[src/rtl/switch_debouncer_multi_if.sv]
// Signal bundle between the board slide switches and the debouncer:
// raw levels in, accepted levels and one-clock change strobes out.
interface switch_debouncer_multi_if #(
    parameter int N_CHANNELS = 4
) ();
    logic [N_CHANNELS-1:0] i_switches_raw;
    logic [N_CHANNELS-1:0] o_switches_debounced;
    logic [N_CHANNELS-1:0] o_switches_rise;
    logic [N_CHANNELS-1:0] o_switches_fall;
    logic                  o_switches_changed;

    // master is the switch side, slave is the debouncer itself
    modport master (
        output i_switches_raw,
        input  o_switches_debounced,
        input  o_switches_rise,
        input  o_switches_fall,
        input  o_switches_changed
    );

    modport slave (
        input  i_switches_raw,
        output o_switches_debounced,
        output o_switches_rise,
        output o_switches_fall,
        output o_switches_changed
    );
endinterface

[src/rtl/switch_debouncer_multi.sv]
// Per-channel two-flop synchronizer plus debounce FSM; a new switch level is
// accepted after STABLE_CYCLES consecutive differing clocks, with edge strobes.
module switch_debouncer_multi #(
    parameter int N_CHANNELS    = 4,
    parameter int STABLE_CYCLES = 20000,
    parameter int CNT_WIDTH     = 20
) (
    input  logic                    i_clk_20mhz,
    input  logic                    i_rstn_20mhz,
    switch_debouncer_multi_if.slave sw_if
);
    typedef enum logic {ST_STABLE, ST_PENDING} state_e;
    typedef logic [CNT_WIDTH-1:0] cnt_t;

    localparam cnt_t CNT_LAST = cnt_t'(STABLE_CYCLES - 1);
    localparam cnt_t CNT_ONE  = cnt_t'(1);

    logic [N_CHANNELS-1:0] sync1_q, sync2_q;
    logic [N_CHANNELS-1:0] deb_q, deb_d;
    logic [N_CHANNELS-1:0] rise_q, rise_d;
    logic [N_CHANNELS-1:0] fall_q, fall_d;
    logic                  changed_q;
    state_e                state_q [N_CHANNELS];
    state_e                state_d [N_CHANNELS];
    cnt_t                  cnt_q   [N_CHANNELS];
    cnt_t                  cnt_d   [N_CHANNELS];

    always_comb begin
        // NOTE: every _d signal gets a default before the case, so no path can infer a latch.
        deb_d   = deb_q;
        rise_d  = '0;
        fall_d  = '0;
        state_d = state_q;
        cnt_d   = cnt_q;
        for (int ch = 0; ch < N_CHANNELS; ch++) begin
            case (state_q[ch])
                ST_STABLE: begin
                    if (sync2_q[ch] != deb_q[ch]) begin
                        cnt_d[ch]   = CNT_ONE;
                        state_d[ch] = ST_PENDING;
                    end
                end
                ST_PENDING: begin
                    if (sync2_q[ch] == deb_q[ch]) begin
                        cnt_d[ch]   = '0;
                        state_d[ch] = ST_STABLE;
                    end else if (cnt_q[ch] == CNT_LAST) begin
                        // Counter is cleared on acceptance, so it never needs to wrap.
                        deb_d[ch]   = sync2_q[ch];
                        rise_d[ch]  = sync2_q[ch];
                        fall_d[ch]  = ~sync2_q[ch];
                        cnt_d[ch]   = '0;
                        state_d[ch] = ST_STABLE;
                    end else begin
                        cnt_d[ch] = cnt_q[ch] + CNT_ONE;
                    end
                end
                default: begin
                    cnt_d[ch]   = '0;
                    state_d[ch] = ST_STABLE;
                end
            endcase
        end
    end

    always_ff @(posedge i_clk_20mhz or negedge i_rstn_20mhz) begin
        if (!i_rstn_20mhz) begin
            sync1_q   <= '0;
            sync2_q   <= '0;
            deb_q     <= '0;
            rise_q    <= '0;
            fall_q    <= '0;
            changed_q <= 1'b0;
            // NOTE: the per-channel arrays are a handful of flops, not a RAM, so they take the async reset too.
            for (int ch = 0; ch < N_CHANNELS; ch++) begin
                state_q[ch] <= ST_STABLE;
                cnt_q[ch]   <= '0;
            end
        end else begin
            // NOTE: non-blocking assignments keep sync2_q one clock behind sync1_q.
            sync1_q   <= sw_if.i_switches_raw;
            sync2_q   <= sync1_q;
            deb_q     <= deb_d;
            rise_q    <= rise_d;
            fall_q    <= fall_d;
            changed_q <= |(rise_d | fall_d);
            state_q   <= state_d;
            cnt_q     <= cnt_d;
        end
    end

    assign sw_if.o_switches_debounced = deb_q;
    assign sw_if.o_switches_rise      = rise_q;
    assign sw_if.o_switches_fall      = fall_q;
    assign sw_if.o_switches_changed   = changed_q;
endmodule

[src/flat_wrapper.sv]
// flat-port wrapper written by rule: the top's interface ports become plain ports
module switch_debouncer_multi_flat 
#(
    parameter int N_CHANNELS    = 4,
    parameter int STABLE_CYCLES = 20000,
    parameter int CNT_WIDTH     = 20
)
  (i_clk_20mhz, i_rstn_20mhz, sw_if_i_switches_raw, sw_if_o_switches_debounced, sw_if_o_switches_rise, sw_if_o_switches_fall, sw_if_o_switches_changed);
  switch_debouncer_multi_if #(.N_CHANNELS(N_CHANNELS)) sw_if_i ();
  input  logic i_clk_20mhz;
  input  logic i_rstn_20mhz;
  input wire logic [$bits(sw_if_i.i_switches_raw)-1:0] sw_if_i_switches_raw;
  output wire logic [$bits(sw_if_i.o_switches_debounced)-1:0] sw_if_o_switches_debounced;
  output wire logic [$bits(sw_if_i.o_switches_rise)-1:0] sw_if_o_switches_rise;
  output wire logic [$bits(sw_if_i.o_switches_fall)-1:0] sw_if_o_switches_fall;
  output wire logic [$bits(sw_if_i.o_switches_changed)-1:0] sw_if_o_switches_changed;
  assign sw_if_i.i_switches_raw = sw_if_i_switches_raw;
  assign sw_if_o_switches_debounced = sw_if_i.o_switches_debounced;
  assign sw_if_o_switches_rise = sw_if_i.o_switches_rise;
  assign sw_if_o_switches_fall = sw_if_i.o_switches_fall;
  assign sw_if_o_switches_changed = sw_if_i.o_switches_changed;
  switch_debouncer_multi #(.N_CHANNELS(N_CHANNELS), .STABLE_CYCLES(STABLE_CYCLES), .CNT_WIDTH(CNT_WIDTH)) u_core (.i_clk_20mhz(i_clk_20mhz), .i_rstn_20mhz(i_rstn_20mhz), .sw_if(sw_if_i));
endmodule
[config.mk]
export PLATFORM = ihp-sg13g2
export DESIGN_NAME = switch_debouncer_multi_flat
export DESIGN_NICKNAME = d
export VERILOG_FILES = /design/src/rtl/switch_debouncer_multi_if.sv /design/src/rtl/switch_debouncer_multi.sv /design/src/flat_wrapper.sv
export SDC_FILE = /design/constraint.sdc
export NUM_CORES = 1
export LEC_CHECK = 0
export BUFFER_PORTS_ARGS = -buffer_cell sg13g2_buf_1
export CAP_MARGIN = 20
export CELL_PAD_IN_SITES_DETAIL_PLACEMENT = 1
export CELL_PAD_IN_SITES_GLOBAL_PLACEMENT = 2
export CORE_MARGIN = 25
export CORE_UTILIZATION = 38
export CTS_BUF_LIST = sg13g2_buf_4 sg13g2_buf_8
export DETAILED_ROUTE_END_ITERATION = 10
export PLACE_DENSITY = 0.84
export RECOVER_POWER = 50
export SYNTH_ARGS = -nofsm -noshare
export SYNTH_HDL_FRONTEND = slang
export SYNTH_SLANG_ARGS = --single-unit
[constraint.sdc]
create_clock -name i_clk_20mhz -period 1.28 [get_ports i_clk_20mhz]
set_input_delay 0.192 -clock i_clk_20mhz [delete_from_list [all_inputs] [get_ports i_clk_20mhz]]
set_output_delay 0.192 -clock i_clk_20mhz [all_outputs]
set_load 0.005 [all_outputs]
==> results of run 1 <==
area by class of cell:
cell class	count	area (um2)	area share
sequential	105	5160	0.452
multi-input combinational	454	4490	0.393
timing repair buffer	153	1180	0.103
clock buffer	17	401	0.0351
inverter	28	152	0.0133
clock inverter	7	38.1	0.00334
layout by cell type, fill, tap and decap left out, types with 10 or more instances in the layout:
cell,instances
sg13g2_nor3_1,18
sg13g2_inv_1,35
sg13g2_nand4_1,26
sg13g2_buf_2,12
sg13g2_buf_8,17
sg13g2_and2_1,16
sg13g2_nand2_1,65
sg13g2_dfrbpq_1,95
sg13g2_o21ai_1,97
sg13g2_nand3_1,50
sg13g2_nor2_1,25
sg13g2_a21o_1,15
sg13g2_dfrbpq_2,10
sg13g2_a21oi_1,38
sg13g2_buf_1,135
worst reg2reg max path: stages (launching register included):
cell and delay, ns:
sg13g2_dfrbpq_2 0.20, sg13g2_nand4_1 0.18, sg13g2_nor4_2 0.18, sg13g2_buf_4 0.15, sg13g2_buf_1 0.09, sg13g2_nand3_1 0.11
sg13g2_nor3_2 0.11, sg13g2_a21o_1 0.09
per-layer routing:
metal / track usage / up-vias / share of wire
Metal4: 0.000677 / 3 / 0.012
Metal5: 0 / - / 0.00036
Metal2: 0.152 / 2380 / 0.58
Metal1: - / 2576 / -
Metal3: 0.0868 / 77 / 0.41
timing repair:
| action | CTS | global route |
|---|---|---|
| setup endpoints to repair | 8 | 55 |
| resized for setup | 4 | 36 |
| pin swaps | 0 | 21 |
| gates cloned | 0 | 0 |
| setup buffers | 0 | 17 |
Yosys cell counts (all sizes together):
cell,count,area share
and4,4,0.0057
xnor2,3,0.0043
dfrbpq,105,0.51
mux2,7,0.013
buf,51,0.046
or4,3,0.0043
o21ai,97,0.087
nand2,68,0.049
or2,5,0.0045
nand4,26,0.028
a21oi,41,0.037
a221oi,2,0.0029
inv,28,0.015
a22oi,7,0.0075
nor2b,9,0.0081
nor3,24,0.023
a21o,15,0.019
nor2,28,0.020
nand2b,8,0.0072
or3,3,0.0038
nand3b,4,0.0050
xor2,9,0.013
and3,9,0.011
and2,17,0.015
nand3,50,0.045
nor4,15,0.019
final timing paths:
check,from,to,slack (ns),cells after the start
worst min-delay path,sw_if_i_switches_raw[2],u_core.sync1_q[2],0.03,1
min in group asynchronous,i_rstn_20mhz,u_core.cnt_q[35],0.35,2
worst min register to register,u_core.sync1_q[1],u_core.sync2_q[1],0.20,0
worst max-delay path,u_core.cnt_q[2],u_core.cnt_q[14],0.06,7
worst max register to register,u_core.cnt_q[2],u_core.cnt_q[14],0.06,7
max in group asynchronous,i_rstn_20mhz,u_core.cnt_q[2],0.43,4
stage by stage:
step                hold WS [ns]   util  power, mW  worst slack (ns)  TNS (ns)
detailed placement         0.191  0.414       4.85           -0.0166   -0.0330
CTS                       0.0117  0.432       6.65           0.00752         0
global placement           0.188  0.414       4.83            0.0398         0
floorplan                  0.184      -       4.73            0.0366         0
global route            0.000414  0.442       6.81           -0.0414    -0.110
finish                    0.0312  0.442       6.61            0.0605         0
power by group:
part / internal, mW / switching (mW)
Combinational: 0.0894 / 0.191
Sequential: 4.49 / 0.0361
Clock: 0.985 / 0.819
cell families (layout without fill, tap and decap cells):
| kind of cell | count (synthesis) | in the layout | synth area share |
|---|---|---|---|
| AOI/OAI and AO/OA | 162 | 162 | 0.153 |
| xor gates and xnor gates | 12 | 12 | 0.0172 |
| buffers and inverters | 79 | 205 | 0.0614 |
| DFF | 105 | 105 | 0.507 |
| muxes | 7 | 7 | 0.0125 |
| and+or+nand+nor | 273 | 273 | 0.249 |
sequential cells by signal, indices dropped and copies added, names as in the netlist:
signal,flops
u_core.state_q,4
u_core.sw_if.o_switches_debounced,4
u_core.sw_if.o_switches_rise,4
u_core.cnt_q,80
u_core.sync1_q,4
u_core.sync2_q,4
u_core.sw_if.o_switches_changed,1
u_core.sw_if.o_switches_fall,4
==> reports/qor.yml, run 1 <==
routing:
  detailroute.via_count: 5036
  total_routed_wire_length_on_the_metal2_layer_um: 11300
  detail_route.iter0.violations: 259
  number_of_nets_still_failing_antenna_checks_after_routing: 0
  total_length_of_routed_metal4_wires_um: 232
  totalWireLength_um: 19600
  drc: 0
  route.detailed.vias_per_inst: 6.59
  metal3_wirelength_um: 8070
  routedWlPerCell_um: 25.7
  dr.pass1.iters: 4
yosys:
  synth_cell_type_count: 32
  sequential_share_of_the_synthesized_area: 0.507
  netlist_area_um2: 10100
  yosysWarnings: 1
  synth_seq_cells: 105
  postSynthNetCount: 644
  syn-instance-count: 638
  synth.avg_cell_area_um2: 15.9
timing:
  drv_fanout: 1
  post-route-min-period_ns: 1.22
  fmaxAchievable_ghz: 0.820
  clock_skew_ns: 0.00513
  final_max_slew_viol_count: 0
  worst_slew_pin_slew_ns: 0.323
  post-route-period-util: 0.953
  slew-limit-headroom: 0.871
  finalSetupViolCount: 0
  grt_setup_unrepaired: "yes"
  finalHoldViolations: 0
grt:
  maximum_number_of_pins_on_one_net_before_global_route_repair: 17
  globalRouteTotalUtil: 0.0580
  grt_overflow_total: 0
  grt_first_pass_wirelength_um: 31600
  grt_pass1_vias: 5063
  antenna_violations_before_repair: 0
setup_path:
  worstPathCellList: "nand4_1 > nor4_2 > buf_4 > buf_1 > nand3_1 > nor3_2 > a21o_1"
  cpPeakStageDelay_ns: 0.20
  worst_ep_required_time_ns: 1.40
  worstPathMaxFanout: 8
  timing.critical_path.from_type: "flip-flop"
  crit_path_top_delay_cell: "sg13g2_dfrbpq_2"
  worstPathArrival_ns: 1.34
  timing.critical_path.buf_inv: 2
  worst-setup-path-type: "flip-flop to flip-flop"
  worstSetupEndpointType: "flip-flop"
  critical_path.top_delay_family: "simple AND/OR/NAND/NOR gates"
run_status:
  result_of_the_run: "finished, violations left"
  violations: "fanout limit"
clock_network:
  source_to_sink_clock_delay_at_the_later_pin_of_the_worst_skew_pair_ns: 0.24
  cts_tree: "done"
  clock_tree.htree_level_count: 4
  cts_num_sinks: 105
  cts-buffers-inserted: 17
  clk_pin_slew_worst_paths_ns: 0.03
  clock_path_buffers: 2
  clk_root_buffer_cell: "sg13g2_buf_8"
  cts-hold-fix-buffers: 0
place:
  placed_area_um2: 10700
  port_buffers: 18
  placed_cells_incl_taps: 724
  post-dp-hpwl_um: 14700
  gp_congestion: 0.475
die:
  well_tap_count: 0
  die_width_um: 213
  die_footprint_um2: 45500
  die_y_um: 213
  placement_rows: 42
  effective_utilization_at_floorplan: 0.392
  floorplan.io_pins: 19
  core_area_um2: 25800
job:
  max-cap-violations: 0
pwr:
  cellLeakagePower_nw: 874
  ir_drop_uv: 7940
  power-per-cell-area_nw_per_um2: 579
finish:
  final_area_um2: 11400
  drive_gt1_frac: 0.0916
  instances_no_fill: 764
  fin_nets: 765
  fill_cells: 1822
  layout-area-overhead-vs-synth_pct: 12.7
  antenna-diode-count: 0
hold_path:
  hold_path.class: "input pin to flip-flop"
Note: power is estimated with default switching activity, not from simulation.
==> run 2, diff against run 1 <==
--- a/config.mk
+++ b/config.mk
@@ -11,7 +11,6 @@
 export CELL_PAD_IN_SITES_GLOBAL_PLACEMENT = 2
 export CORE_MARGIN = 25
 export CORE_UTILIZATION = 38
-export CTS_BUF_LIST = sg13g2_buf_4 sg13g2_buf_8
 export DETAILED_ROUTE_END_ITERATION = 10
 export PLACE_DENSITY = 0.84
 export RECOVER_POWER = 50
==> run 2 against run 1 <==
  * The flow still finishes with violations (fanout limit)
  * Flip-flop and latch count is the same
  * Setup slack lost 0.030 ns
  * Final area grew 4.2%
  * First-iteration DRC count shrank 3.9%
  * Sequential share of layout area shrank 1.9 points
  * Clock power grew 58%
==> reports/qor.yml, run 2 (synthesis gave the netlist of run 1 again) <==
routing:
  routedWlPerCell_um: 25.8  # was 25.7 um
  dr.pass1.iters: 4  # unchanged
  totalWireLength_um: 20000  # was 19,600 um
  drc: 0  # unchanged
  detailroute.via_count: 5070  # was 5,036
  number_of_nets_still_failing_antenna_checks_after_routing: 0  # unchanged
  detail_route.iter0.violations: 249  # was 259
  route.detailed.vias_per_inst: 6.53  # was 6.59
finish:
  largest_reg_flops: 80  # unchanged
  regMostFlops: "u_core.cnt_q"  # unchanged
  antenna-diode-count: 0  # unchanged
  layout_commonest_cell: "sg13g2_buf_1"  # unchanged
  layout_common_cells: "sg13g2_buf_1, sg13g2_dfrbpq_1, sg13g2_o21ai_1, sg13g2_nand2_1, sg13g2_nand3_1"  # was sg13g2_buf_1, sg13g2_o21ai_1, sg13g2_dfrbpq_1, sg13g2_nand2_1, sg13g2_nand3_1
  fin_nets: 778  # was 765
  final_standard_cell_utilization_of_the_core: 0.461  # was 0.442
  fill_cells: 1799  # was 1,822
  drive_gt1_frac: 0.0862  # was 0.0916
  layout-area-overhead-vs-synth_pct: 17.4  # was 12.7%
timing:
  grt_setup_unrepaired: "yes"  # unchanged
  hold_ws_ns: 0.198  # was 0.0312 ns
  post-route-period-util: 0.976  # was 0.953
  finalHoldViolations: 0  # unchanged
  finalSetupViolCount: 0  # unchanged
  clock_skew_ns: 0.00609  # was 0.00513 ns
  post-route-min-period_ns: 1.25  # was 1.22 ns
  final_max_slew_viol_count: 0  # unchanged
  fmaxAchievable_ghz: 0.801  # was 0.820 GHz
  drv_fanout: 1  # unchanged
  slew-limit-headroom: 0.874  # was 0.871
  worst_slew_pin_slew_ns: 0.316  # was 0.323 ns
setup_path:
  crit_path_top_delay_cell: "sg13g2_dfrbpq_2"  # unchanged
  worstSetupEndpointType: "flip-flop"  # unchanged
  timing.critical_path.buf_inv: 2  # unchanged
  worst-setup-path-type: "flip-flop to flip-flop"  # unchanged
  crit-reg2reg-launch: "u_core.cnt_q[3]"  # was u_core.cnt_q[2]
  cpPeakStageDelay_ns: 0.20  # about the same
  timing.critical_path.depth: 7  # unchanged
  ff2ff_setup_slack_ns: 0.03  # was 0.06 ns
  end_of_the_worst_register_to_register_path: "u_core.cnt_q[14]"  # unchanged
  timing.critical_path.from_type: "flip-flop"  # unchanged
  worstPathMaxFanout: 8  # unchanged
  worst_ep_required_time_ns: 1.47  # was 1.40 ns
  worstPathArrival_ns: 1.43  # was 1.34 ns
  timing.reg2reg.worst_path_depth: 7  # unchanged
  worstPathCellList: "nand4_1 > nor4_2 > buf_4 > buf_8 > nand3_1 > nor3_2 > a21o_1"  # was nand4_1 > nor4_2 > buf_4 > buf_1 > nand3_1 > nor3_2 > a21o_1
  critical_path.top_delay_family: "simple AND/OR/NAND/NOR gates"  # unchanged
clock_network:
  clock_path_buffers: 2  # unchanged
  clk_root_buffer_cell: "sg13g2_buf_8"  # unchanged
  cts_tree: "done"  # unchanged
  source_to_sink_clock_delay_at_the_later_pin_of_the_worst_skew_pair_ns: 0.31  # was 0.24 ns
  clk_pin_slew_worst_paths_ns: 0.03  # about the same
  clock_tree.htree_level_count: 4  # unchanged
  cts-buffers-inserted: 17  # unchanged
  cts_num_sinks: 105  # unchanged
pwr:
  power-per-cell-area_nw_per_um2: 645  # was 579 nW/um2
  ir_drop_uv: 10600  # was 7940 uV
  cellLeakagePower_nw: 854  # was 874 nW
die:
  floorplan.io_pins: 19  # unchanged
  die_width_um: 213  # unchanged
  well_tap_count: 0  # unchanged
  placement_rows: 42  # unchanged
  die_y_um: 213  # unchanged
  effective_utilization_at_floorplan: 0.392  # unchanged
  die_footprint_um2: 45500  # unchanged
  core_area_um2: 25800  # unchanged
hold_path:
  hold_path.class: "flip-flop to flip-flop"  # was input pin to flip-flop
  endpoint_of_the_worst_hold_timing_path: "u_core.sync2_q[1]"  # was u_core.sync1_q[2]
  worst_hold_startpoint: "u_core.sync1_q[1]"  # was sw_if_i_switches_raw[2]
  holdPathStages: 0  # was 1
grt:
  globalRouteTotalUtil: 0.0594  # was 0.0580
  grt_overflow_total: 0  # unchanged
  grt_first_pass_wirelength_um: 32100  # was 31,600 um
  grt_pass1_vias: 5117  # was 5,063
  maximum_number_of_pins_on_one_net_before_global_route_repair: 17  # unchanged
  antenna_violations_before_repair: 0  # unchanged
run_status:
  result_of_the_run: "finished, violations left"  # unchanged
  violations: "fanout limit"  # unchanged
place:
  post-dp-hpwl_um: 14700  # unchanged
  gp_congestion: 0.475  # unchanged
  port_buffers: 18  # unchanged
job:
  max-cap-violations: 0  # unchanged
[run 2: worst max-delay path by stage]
stage	start	to	slack, ns
finish	u_core.cnt_q[3]	u_core.cnt_q[14]	0.03
global placement	u_core.cnt_q[43]	u_core.cnt_q[51]	0.04
CTS	u_core.cnt_q[23]	u_core.cnt_q[31]	0.00006
floorplan	u_core.cnt_q[0]	u_core.cnt_q[19]	0.04
detailed placement	u_core.cnt_q[66]	u_core.cnt_q[71]	-0.02
global route	u_core.cnt_q[3]	u_core.cnt_q[14]	-0.07
[run 2: area by class of cell]
type	count	area, um2	share of cell area
Sequential cell	105	5160	0.433
Clock inverter	7	38.1	0.00320
Multi-Input combinational cell	454	4500	0.378
Clock buffer	17	749	0.0630
Inverter	28	152	0.0128
Timing Repair Buffer	166	1310	0.110
[run 2: layer usage]
metal   vias to the layer above  GRT usage  routed length, um
Metal1                     2606          -                  -
Metal2                     2388      0.156              11400
Metal3                       76     0.0885               8240
Metal4                        0   0.000483                356
Metal5                        -          0                  0
[run 2: what timing repair did]
action / CTS / global route
resized for setup: 5 / 32
setup buffers: 1 / 25
hold endpoints to repair: 4 / 0
endpoints found under the setup margin: 17 / 55
pin swaps: 3 / 23
hold buffers: 4 / 0
gates cloned: 0 / 0
[run 2: through the flow]
step | total power [mW] | area, um2 | TNS, ns | worst slack (ns) | std cells
after floorplan | 4.73 | 10100 | 0 | 0.0366 | 638
after global placement | 4.83 | 10700 | 0 | 0.0398 | 723
after detailed placement | 4.85 | 10700 | -0.0330 | -0.0166 | 724
after CTS | 7.74 | 11600 | 0 | 0.0000560 | 753
after global routing | 7.90 | 11900 | -0.198 | -0.0654 | 777
final | 7.68 | 11900 | 0 | 0.0309 | 777
[run 2: power breakdown]
part	switching (mW)	internal (mW)
combinational	0.194	0.0955
clock	0.969	1.89
sequential	0.0365	4.49
==> run 3, diff against run 2 <==
--- a/config.mk
+++ b/config.mk
@@ -9,11 +9,13 @@
 export CAP_MARGIN = 20
 export CELL_PAD_IN_SITES_DETAIL_PLACEMENT = 1
 export CELL_PAD_IN_SITES_GLOBAL_PLACEMENT = 2
+export CORE_ASPECT_RATIO = 0.7
 export CORE_MARGIN = 25
 export CORE_UTILIZATION = 38
 export DETAILED_ROUTE_END_ITERATION = 10
 export PLACE_DENSITY = 0.84
 export RECOVER_POWER = 50
+export SETUP_SLACK_MARGIN = 0.15
 export SYNTH_ARGS = -nofsm -noshare
 export SYNTH_HDL_FRONTEND = slang
 export SYNTH_SLANG_ARGS = --single-unit
==> run 3 against run 2 <==
  * The run still ends with fanout limit unresolved
  * Core utilization rose by 5.7 points
  * Highest routed layer is now Metal5
  * Via count rose by 8.4%
  * First-iteration DRC count rose by 34%
  * Register-to-register slack barely moved
  * Critical endpoint is now u_core.cnt_q[58]
  * Final area rose by 12%
  * Cell count rose by 11%
  * Non-clock buffer count rose by 80
  * Critical path depth rose by 1
  * Flip-flop and latch count did not move
  * Total power rose by 3.0%
  * Fmax rose by 0.47%
  * Wire length rose by 24%
==> reports/qor.yml, run 3 (synthesis gave the netlist of run 1 again) <==
clock_network:
  clock_path_buffers: 2  # unchanged
  source_to_sink_clock_delay_at_the_later_pin_of_the_worst_skew_pair_ns: 0.30  # was 0.31 ns
  cts-buffers-inserted: 17  # unchanged
  clk_root_buffer_cell: "sg13g2_buf_8"  # unchanged
  clk_pin_slew_worst_paths_ns: 0.03  # about the same
  cts_tree: "done"  # unchanged
  clock_tree.htree_level_count: 4  # unchanged
  cts_num_sinks: 105  # unchanged
timing:
  setup_ws_ns: 0.0367  # was 0.0309 ns
  hold_ws_ns: 0.195  # was 0.198 ns
  post-route-min-period_ns: 1.24  # was 1.25 ns
  fmaxAchievable_ghz: 0.804  # was 0.801 GHz
  finalHoldViolations: 0  # unchanged
  finalSetupViolCount: 0  # unchanged
  slew-limit-headroom: 0.870  # was 0.874
  post-route-period-util: 0.971  # was 0.976
  worst_slew_pin_slew_ns: 0.325  # was 0.316 ns
  drv_fanout: 1  # unchanged
  final_max_slew_viol_count: 0  # unchanged
  clock_skew_ns: 0.00977  # was 0.00609 ns
  grt_setup_unrepaired: "yes"  # unchanged
die:
  effective_utilization_at_floorplan: 0.394  # was 0.392
  die_width_um: 245  # was 213 um
  core_area_um2: 25700  # was 25,800 um2
  die_footprint_um2: 45800  # was 45,500 um2
  die_y_um: 187  # was 213 um
  well_tap_count: 0  # unchanged
  placement_rows: 35  # was 42
  floorplan.io_pins: 19  # unchanged
pwr:
  post_layout_total_power_mw: 7.91  # was 7.68 mW
  ir_drop_uv: 10500  # was 10,600 uV
  cellLeakagePower_nw: 772  # was 854 nW
  power-per-cell-area_nw_per_um2: 594  # was 645 nW/um2
routing:
  total_routed_wire_length_on_the_metal2_layer_um: 13900  # was 11,400 um
  detailroute.via_count: 5495  # was 5,070
  metal3_wirelength_um: 9960  # was 8240 um
  totalWireLength_um: 24800  # was 20,000 um
  detail_route.iter0.violations: 333  # was 249
  dr.pass1.iters: 4  # unchanged
  drc: 0  # unchanged
  number_of_nets_still_failing_antenna_checks_after_routing: 0  # unchanged
  route.detailed.vias_per_inst: 6.35  # was 6.53
  routedWlPerCell_um: 28.6  # was 25.8 um
  total_length_of_routed_metal4_wires_um: 893  # was 356 um
  topRoutingLayerUsed: "Metal5"  # was Metal4
setup_path:
  worstPathArrival_ns: 1.41  # was 1.43 ns
  worstSetupEndpointType: "flip-flop"  # unchanged
  worst_ep_required_time_ns: 1.44  # was 1.47 ns
  ff2ff_setup_slack_ns: 0.04  # was 0.03 ns
  timing.critical_path.from_type: "flip-flop"  # unchanged
  worst-setup-path-type: "flip-flop to flip-flop"  # unchanged
  worstPathMaxFanout: 4  # was 8
run_status:
  violations: "fanout limit"  # unchanged
  result_of_the_run: "finished, violations left"  # unchanged
place:
  placed_area_um2: 10800  # was 10,700 um2
  pre_cts_ws_ns: -0.0377  # was -0.0166 ns
  port_buffers: 18  # unchanged
  gp_congestion: 0.478  # was 0.475
  post-dp-hpwl_um: 15600  # was 14,700 um
finish:
  fill_cells: 1747  # was 1,799
  largest_reg_flops: 80  # unchanged
  layout_commonest_cell: "sg13g2_buf_1"  # unchanged
  layout-area-overhead-vs-synth_pct: 31.4  # was 17.4%
  fin_nets: 858  # was 778
  regMostFlops: "u_core.cnt_q"  # unchanged
  layout_common_cells: "sg13g2_buf_1, sg13g2_o21ai_1, sg13g2_dfrbpq_1, sg13g2_nand2_1"  # was sg13g2_buf_1, sg13g2_dfrbpq_1, sg13g2_o21ai_1, sg13g2_nand2_1, sg13g2_nand3_1
  multi_input_comb_area_um2: 4760  # was 4500 um2
  drive_gt1_frac: 0.250  # was 0.0862
  antenna-diode-count: 0  # unchanged
  register_area_um2: 5220  # was 5160 um2
  final_area_um2: 13300  # was 11,900 um2
grt:
  grt_first_pass_wirelength_um: 35400  # was 32,100 um
  maximum_number_of_pins_on_one_net_before_global_route_repair: 17  # unchanged
  antenna_violations_before_repair: 0  # unchanged
  grt_pass1_vias: 5377  # was 5,117
  grt_overflow_total: 0  # unchanged
  globalRouteTotalUtil: 0.0645  # was 0.0594
hold_path:
  hold_path.class: "flip-flop to flip-flop"  # unchanged
job:
  max-cap-violations: 0  # unchanged
## run 3: through the flow
stage / cells / TNS, ns / util
floorplan: 638 / 0 / -
global placement: 713 / 0 / 0.418
detailed placement: 713 / -0.0835 / 0.418
CTS: 791 / 0 / 0.478
global route: 865 / -0.321 / 0.518
finish: 865 / 0 / 0.518
## run 3: what timing repair did
action / in CTS / in global routing
hold buffers: 4 / 0
resized for setup: 77 / 113
setup endpoints to repair: 84 / 88
pin swaps: 38 / 103
setup buffers: 42 / 74
endpoints found under the hold margin: 4 / 0
## run 3: layout make-up
type / count / area share
multi-input cells: 454 / 0.357
repair buffers: 246 / 0.176
inverters: 28 / 0.0114
flip-flops and latches: 105 / 0.392
clock inverters: 7 / 0.00286
clock buffers: 25 / 0.0606
## run 3: path summary, 6_finish.rpt
check,to,depth (start not counted),from
max in group asynchronous,u_core.sw_if.o_switches_rise[2],3,i_rstn_20mhz
max reg2reg,u_core.cnt_q[58],8,u_core.cnt_q[46]
min in group asynchronous,u_core.cnt_q[46],1,i_rstn_20mhz
max,u_core.cnt_q[58],8,u_core.cnt_q[46]
min,u_core.sync2_q[2],0,u_core.sync1_q[2]
min reg2reg,u_core.sync2_q[2],0,u_core.sync1_q[2]
## run 3: critical path, cell delays in order, from the launching register on
cell,delay [ns]
sg13g2_dfrbpq_2,0.20
sg13g2_nand4_1,0.14
sg13g2_buf_1,0.11
sg13g2_nor3_2,0.13
sg13g2_buf_8,0.11
sg13g2_nand4_1,0.13
sg13g2_buf_1,0.12
sg13g2_nand3b_1,0.11
sg13g2_o21ai_1,0.05
## run 3: per-layer routing
metal / track usage / vias up
Metal2: 0.169 / 2604
Metal4: 0.000484 / 2
Metal5: 0 / -
Metal1: - / 2771
Metal3: 0.0978 / 118
## run 3: report_power, final
| part | total (mW) | switching [mW] | internal (mW) |
|---|---|---|---|
| Sequential | 4.54 | 0.0377 | 4.51 |
| Combinational | 0.385 | 0.230 | 0.154 |
| Clock | 2.98 | 1.02 | 1.96 |
| Total | 7.91 | 1.29 | 6.62 |
